**src/rtl/lc3b_mem_arbiter.sv**
```systemverilog
// Merges the instruction-fetch port (A) and the data port (B) onto one physical
// memory port: registered grant FSM, data-port priority, fetch starvation guard.
module lc3b_mem_arbiter #(
    parameter int unsigned STARVE_LIMIT = 4
) (
    input  logic        clk,
    input  logic        rst,
    input  logic        read_a,
    input  logic [15:0] address_a,
    output logic        resp_a,
    output logic [15:0] rdata_a,
    input  logic        read_b,
    input  logic        write_b,
    input  logic [1:0]  wmask_b,
    input  logic [15:0] address_b,
    input  logic [15:0] wdata_b,
    output logic        resp_b,
    output logic [15:0] rdata_b,
    output logic        pmem_read,
    output logic        pmem_write,
    output logic [1:0]  pmem_wmask,
    output logic [15:0] pmem_address,
    output logic [15:0] pmem_wdata,
    input  logic        pmem_resp,
    input  logic [15:0] pmem_rdata
);

    localparam logic [3:0] LP_STARVE_LIMIT = 4'(STARVE_LIMIT);

    typedef enum logic [1:0] {
        IDLE,
        SERVE_A,
        SERVE_B
    } state_t;

    state_t      r_state;
    state_t      w_state_next;
    logic [3:0]  r_starve_cnt;
    logic [3:0]  w_starve_inc;
    logic        r_pmem_read;
    logic        r_pmem_write;
    logic [1:0]  r_pmem_wmask;
    logic [15:0] r_pmem_address;
    logic [15:0] r_pmem_wdata;
    logic        w_req_a;
    logic        w_req_b;
    logic        w_grant_b;

    assign w_req_a = read_a;
    assign w_req_b = read_b | write_b;

    // B wins unless A is waiting and B has already taken STARVE_LIMIT grants in a row.
    assign w_grant_b    = w_req_b && (!w_req_a || (r_starve_cnt < LP_STARVE_LIMIT));
    assign w_starve_inc = (r_starve_cnt == 4'hF) ? r_starve_cnt : r_starve_cnt + 4'd1;

    // NOTE: next-state defaults to the current state first, so no path leaves it unassigned and no latch is inferred.
    always_comb begin
        w_state_next = r_state;
        case (r_state)
            IDLE: begin
                if (w_grant_b) begin
                    w_state_next = SERVE_B;
                end else if (w_req_a) begin
                    w_state_next = SERVE_A;
                end
            end
            SERVE_A, SERVE_B: begin
                if (pmem_resp) begin
                    w_state_next = IDLE;
                end
            end
            default: w_state_next = IDLE;
        endcase
    end

    // NOTE: all state here uses non-blocking assignments so every flop samples pre-edge values.
    always_ff @(posedge clk) begin
        if (rst) begin
            r_state        <= IDLE;
            r_starve_cnt   <= 4'd0;
            r_pmem_read    <= 1'b0;
            r_pmem_write   <= 1'b0;
            r_pmem_wmask   <= 2'b00;
            r_pmem_address <= 16'h0000;
            r_pmem_wdata   <= 16'h0000;
        end else begin
            r_state <= w_state_next;
            case (r_state)
                IDLE: begin
                    if (w_state_next == SERVE_B) begin
                        // Read and write together resolve to a write.
                        r_pmem_read    <= ~write_b;
                        r_pmem_write   <= write_b;
                        r_pmem_wmask   <= wmask_b;
                        r_pmem_address <= address_b;
                        r_pmem_wdata   <= wdata_b;
                        r_starve_cnt   <= w_req_a ? w_starve_inc : 4'd0;
                    end else if (w_state_next == SERVE_A) begin
                        r_pmem_read    <= 1'b1;
                        r_pmem_write   <= 1'b0;
                        r_pmem_wmask   <= 2'b11;
                        r_pmem_address <= address_a;
                        r_pmem_wdata   <= 16'h0000;
                        r_starve_cnt   <= 4'd0;
                    end
                end
                SERVE_A, SERVE_B: begin
                    if (pmem_resp) begin
                        r_pmem_read  <= 1'b0;
                        r_pmem_write <= 1'b0;
                    end
                end
                default: begin
                    r_pmem_read  <= 1'b0;
                    r_pmem_write <= 1'b0;
                end
            endcase
        end
    end

    assign pmem_read    = r_pmem_read;
    assign pmem_write   = r_pmem_write;
    assign pmem_wmask   = r_pmem_wmask;
    assign pmem_address = r_pmem_address;
    assign pmem_wdata   = r_pmem_wdata;

    // Responses reach only the granted client; a stray pmem_resp in IDLE goes nowhere.
    assign resp_a  = (r_state == SERVE_A) && pmem_resp;
    assign resp_b  = (r_state == SERVE_B) && pmem_resp;
    assign rdata_a = (r_state == SERVE_A) ? pmem_rdata : 16'h0000;
    assign rdata_b = (r_state == SERVE_B) ? pmem_rdata : 16'h0000;

endmodule

```
**config.mk**
```make
export PLATFORM = asap7
export DESIGN_NAME = lc3b_mem_arbiter
export DESIGN_NICKNAME = d
export VERILOG_FILES = /design/src/rtl/lc3b_mem_arbiter.sv
export SDC_FILE = /design/constraint.sdc
export NUM_CORES = 1
export LEC_CHECK = 0
export BUFFER_PORTS_ARGS = -buffer_cell BUFx4_ASAP7_75t_R
export CORE_MARGIN = 1
export CORE_UTILIZATION = 35
export CORNER = BC
export CTS_BUF_LIST = BUFx8_ASAP7_75t_R BUFx16f_ASAP7_75t_R
export DETAILED_ROUTE_END_ITERATION = 10
export PLACE_DENSITY_LB_ADDON = 0.2
export SKIP_LAST_GASP = 1
export SYNTH_ARGS = -nofsm -noshare
export SYNTH_HDL_FRONTEND = slang
export SYNTH_SLANG_ARGS = --single-unit
```
**constraint.sdc**
```tcl
# times in ps, capacitances in fF
create_clock -name clk -period 320 [get_ports clk]
set_clock_uncertainty 20 [all_clocks]
set_input_delay 16 -clock clk [delete_from_list [all_inputs] [get_ports clk]]
set_output_delay 16 -clock clk [all_outputs]
set_load 0.5 [all_outputs]
```
* After elaboration in Yosys (flattened, before gate mapping) *
Index checks and enable logic that the tools add are counted.

operators by class
  magnitude comparators = 1
  add/subtract/negate cells = 1
  muxes and demuxes = 23
  equal/unequal tests = 8
  reduce and logical (&&, ||, !) cells = 11
  bitwise operators = 2

operator list
  cell                                                         count
  two-way mux 16 bit                                           6
  two-way mux 4 bit                                            4
  two-way mux 2 bit                                            5
  != test 3 bit (second input constant)                        2
  two-way mux 1 bit                                            5
  adder 4 x 1 -> 4 bit (second input constant)                 1
  equality test 2 x 1 -> 1 bit (second input constant)         2
  equality test 2 bit (second input constant)                  2
  equality test 4 bit (second input constant)                  1
  less-than comparator 4 x 3 -> 1 bit (second input constant)  1
  case mux 1 bit (2 select lines)                              2
  case mux 2 bit (2 select lines)                              1
  AND reduction 2 bit                                          2
  logical AND 1 bit                                            3
  AND reduction 3 bit                                          1
  logical NOT 2 bit                                            1
  != test 2 bit (second input constant)                        1
  nonzero test 2 bit                                           1
  OR reduction 2 bit                                           1
  logical NOT 1 bit                                            1
  logical OR 1 bit                                             1
  inverter 1 bit                                               1
  bitwise OR 1 bit                                             1

storage, ports and cells
  input bits = 72
  word-level logic and storage cells = 53
  bits in registers = 42
  output and inout port bits = 70

* Longest topological paths before layout *
  depth in word-level cells = 9
  gate-level depth with buffers = 7
  mapped depth without buffers = 4

* Worst setup path after synthesis *
No wires, ideal clock.

  path kind = register to register
  start = register r_state[1]
  end = register r_pmem_address[0], in the netlist pmem_address[0]
  setup time = 15.2 ps
  cell stages (with the launch flop) = 7
  arrival = 163.1 ps
  path slack = 121.7 ps
  clock period less this slack = 198.3 ps
  path buffers = 2
  data required time = 284.8 ps
  cells stage by stage = DFFHQNx1 > INVx2 > AND3x1 > BUFx3 > BUFx2 > OA21x2 > OA31x2

on the way
  word-level cells in the longest chain between the ends = 6
  elaborated cells on any way between the ends = 13
  classes of those cells = 4 x eq/ne; 5 x mux; 4 x reduce/logical

ends and longest elaborated chain
  item                                                                        RTL line  text
  start: declaration                                                          36        state_t r_state;
  start signal: assignment                                                    87        r_state <= w_state_next;
  equality test 2 x 1 -> 1 bit, or another cell as far along                  59        case (r_state)
  OR reduction 2 bit / two-way mux 2 bit (equally long branches)              59, 61
  case mux 2 bit (2 select lines)                                             59
  equality test 2 bit / equality test 2 x 1 -> 1 bit (equally long branches)  90, 98
  nonzero test 2 bit (no line)                                                --
  AND reduction 2 bit (no line)                                               --
  end signal: assignment                                                      95        r_pmem_address <= address_b;
  end signal: assignment                                                      102       r_pmem_address <= address_a;
  end: declaration                                                            43        logic [15:0] r_pmem_address;

Several ways; a longest one is shown, not always the timed one.
A chain may end at the register's enable or synchronous reset.

* Final worst setup path *
  start = register r_state[1]
  end = register r_pmem_address[12], in the netlist pmem_address[12]

Same word-level chain as after synthesis.

==> impl_metrics.yaml <==
status:
  outcome: "finished, final reports clean"
sta:
  finalSetupTns_ps: 0
  grt_setup_unrepaired: "false"
  maxSlewViolCount: 0
  hold_violations: 0
  holdWs_ps: 0.2296
  max_slew_margin: 0.5172
  worstMarginPinSlew_ps: 154.5
  min_period_ps: 241.8
  period_share: 0.7555
  timing.fmax_ghz: 4.136
  finalSetupViolations: 0
synth:
  synth_top_area_frac: 0.3483
  ys.flop_type: "DFFHQNx1"
  async_flop_share: 0
  synthTopCellsByArea: "DFFHQNx1, AND3x1, OA21x2"
  synthCells: 280
  synth_nets: 352
  synth_sequential_area_ratio: 0.3483
  synth_most_common_cell: "AND3x1"
  yosys-top-cells-count: "AND3x1, DFFHQNx1, INVx1"
  yosysUniqueCellTypes: 26
  avgSynthCellArea_sq_um: 0.1256
  ys_ff_latch: 42
  syn_area_sq_um: 35.17
  synth_top_cell_by_area: "DFFHQNx1"
  yosys_warnings: 1
placement:
  gp_congestion: 0.5195
  port_buffers: 141
  dpl.hpwl_um: 665
floorplan:
  num_io_pins: 142
  start_util: 0.3622
  die_h_um: 12.02
  rows: 36
  floorplan.die.width_um: 12.02
  core_sq_um: 97.10
  dieArea_sq_um: 144.6
power:
  total_power_mw: 0.6051
  power_frac_seq: 0.387
  p_leak_nw: 35.15
  irDropWorstVdd_mv: 3.146
  p_int_mw: 0.4456
  power.share.switching: 0.2636
  p_per_area_nw_per_um2: 10870
  power_frac_clock: 0.229
  pwr-share-comb: 0.384
  power.net_switching_mw: 0.1595
routing:
  routedWlPerCell_um: 1.705
  wl_um: 931
  firstDrtPassIters: 3
  drc: 0
  vias: 3282
  postRouteAntennaNets: 0
  drt_iter0_markers: 27
  avgViaCountPerCell: 6.011
run:
  cap_viol_max_count: 0
grt:
  grt.overflow.total: 0
  grt_start_max_net_pins: 38
  grt_pass1_vias: 3277
  grt_usage: 0.07778
  grt_pass1_wl_mm: 1.489
final_layout:
  drive_gt1_frac: 0.6350
  post-route-util: 0.5731
  antenna_cells: 0
  nets: 546
  syn2layout_area_growth_pct: 58.25
clock_tree:
  numCtsBuffers: 5
  cts_setup_buffers: 0
  cts.repair.resized: 0
  clkSinkCount: 42
  cts_tree: "built"
  clock_latency_ps: 36
  htreeDepth: 2
  clockRootBuffer: "BUFx8"
  cts_buffer_depth: 2
  clk_pin_slew_ps: 13
setup_path:
  critical_path_class: "register to register"
  required_ps: 330
  cp-start-kind: "register"
  arrival_ps: 251
  endpoint_kind: "register"
  crit_fanout: 19
worst_hold_path:
  hp-class: "input pin to register"
==> metal layers <==
| layer | vias up | global-route usage | part of all wire | routed length (um) |
|---|---|---|---|---|
| M7 | - | 0 | 0 | 0 |
| M1 | 1345 | - | - | - |
| M6 | 0 | 0 | 0 | 0 |
| M4 | 94 | 0.03150 | 0.086 | 80 |
| M2 | 1626 | 0.1503 | 0.35 | 323 |
| M3 | 217 | 0.1553 | 0.47 | 439 |
| M5 | 0 | 0.04461 | 0.093 | 87 |
==> state kept, by name, indices dropped and copies added, names as in the netlist <==
register,count
pmem_address,16
r_starve_cnt,4
pmem_write,1
pmem_wdata,16
pmem_read,1
pmem_wmask,2
r_state,2
==> worst max-delay path: stages, from the launching register on <==
cell	delay (ps)
DFFHQNx1	54
INVx2	34
AND3x1	64
OA21x2	29
OA31x2	18
BUFx2	13
==> power groups by stage <==
stage | clock [mW] | sequential, mW | combinational, mW
after CTS | 0.141 | 0.234 | 0.232
final | 0.139 | 0.234 | 0.232
after floorplan | 0 | 0.239 | 0.132
after global placement | 0 | 0.240 | 0.208
after detailed placement | 0 | 0.240 | 0.208
after global routing | 0.146 | 0.235 | 0.243
==> final cells by class <==
type	count	area, sq um
multi-input combinational	170	18.72
fill	538	41.45
sequential	42	12.25
clock inverter	2	0.1166
inverter	43	1.910
timing repair buffer	212	19.68
tap	72	2.100
clock buffer	5	0.8748
==> path summary, 6_finish.rpt <==
path                   start               end  slack (ps)  cells past startpoint
max reg2reg       r_state[1]  pmem_address[12]          78                      5
min reg2reg  r_starve_cnt[3]   r_starve_cnt[3]          18                      1
min               wdata_b[5]     pmem_wdata[5]         0.2                      4
max               r_state[1]  pmem_address[12]          78                      5
==> cell usage in the layout (no fill, tap or decap), types with 2 or more instances in the layout <==
cell type / instances
BUFx2: 67
OA31x2: 16
BUFx8: 5
OA211x2: 2
OR3x1: 4
BUFx3: 3
OA21x2: 40
AND4x1: 3
AOI21x1: 4
BUFx4: 141
AO22x1: 16
DFFHQNx1: 42
INVx2: 4
INVx1: 41
AND2x2: 18
AND3x1: 55
OAI21x1: 3
==> cells by family after synthesis <==
kind of cell               synth area share
AOI/OAI and AO/OA                    0.3076
adders and majority gates          0.003731
buffers and inverters                0.1194
DFF                                  0.3483
and+or+nand+nor                      0.2210
==> per-stage QoR <==
step	cell area (sq um)	cells	worst slack [ps]
after floorplan	35.17	280	121.7
after global placement	49.78	472	88.48
after detailed placement	49.78	472	85.97
after CTS	55.29	541	77.70
after global routing	55.65	546	67.95
final	55.65	546	78.24
==> what timing repair did <==
| action | 4_1_cts | 5_1_grt |
|---|---|---|
| endpoints found under the setup margin | 0 | 0 |
| endpoints found under the hold margin | 40 | 5 |
| hold buffers | 62 | 5 |
Note: power is estimated with default switching activity, not from simulation.
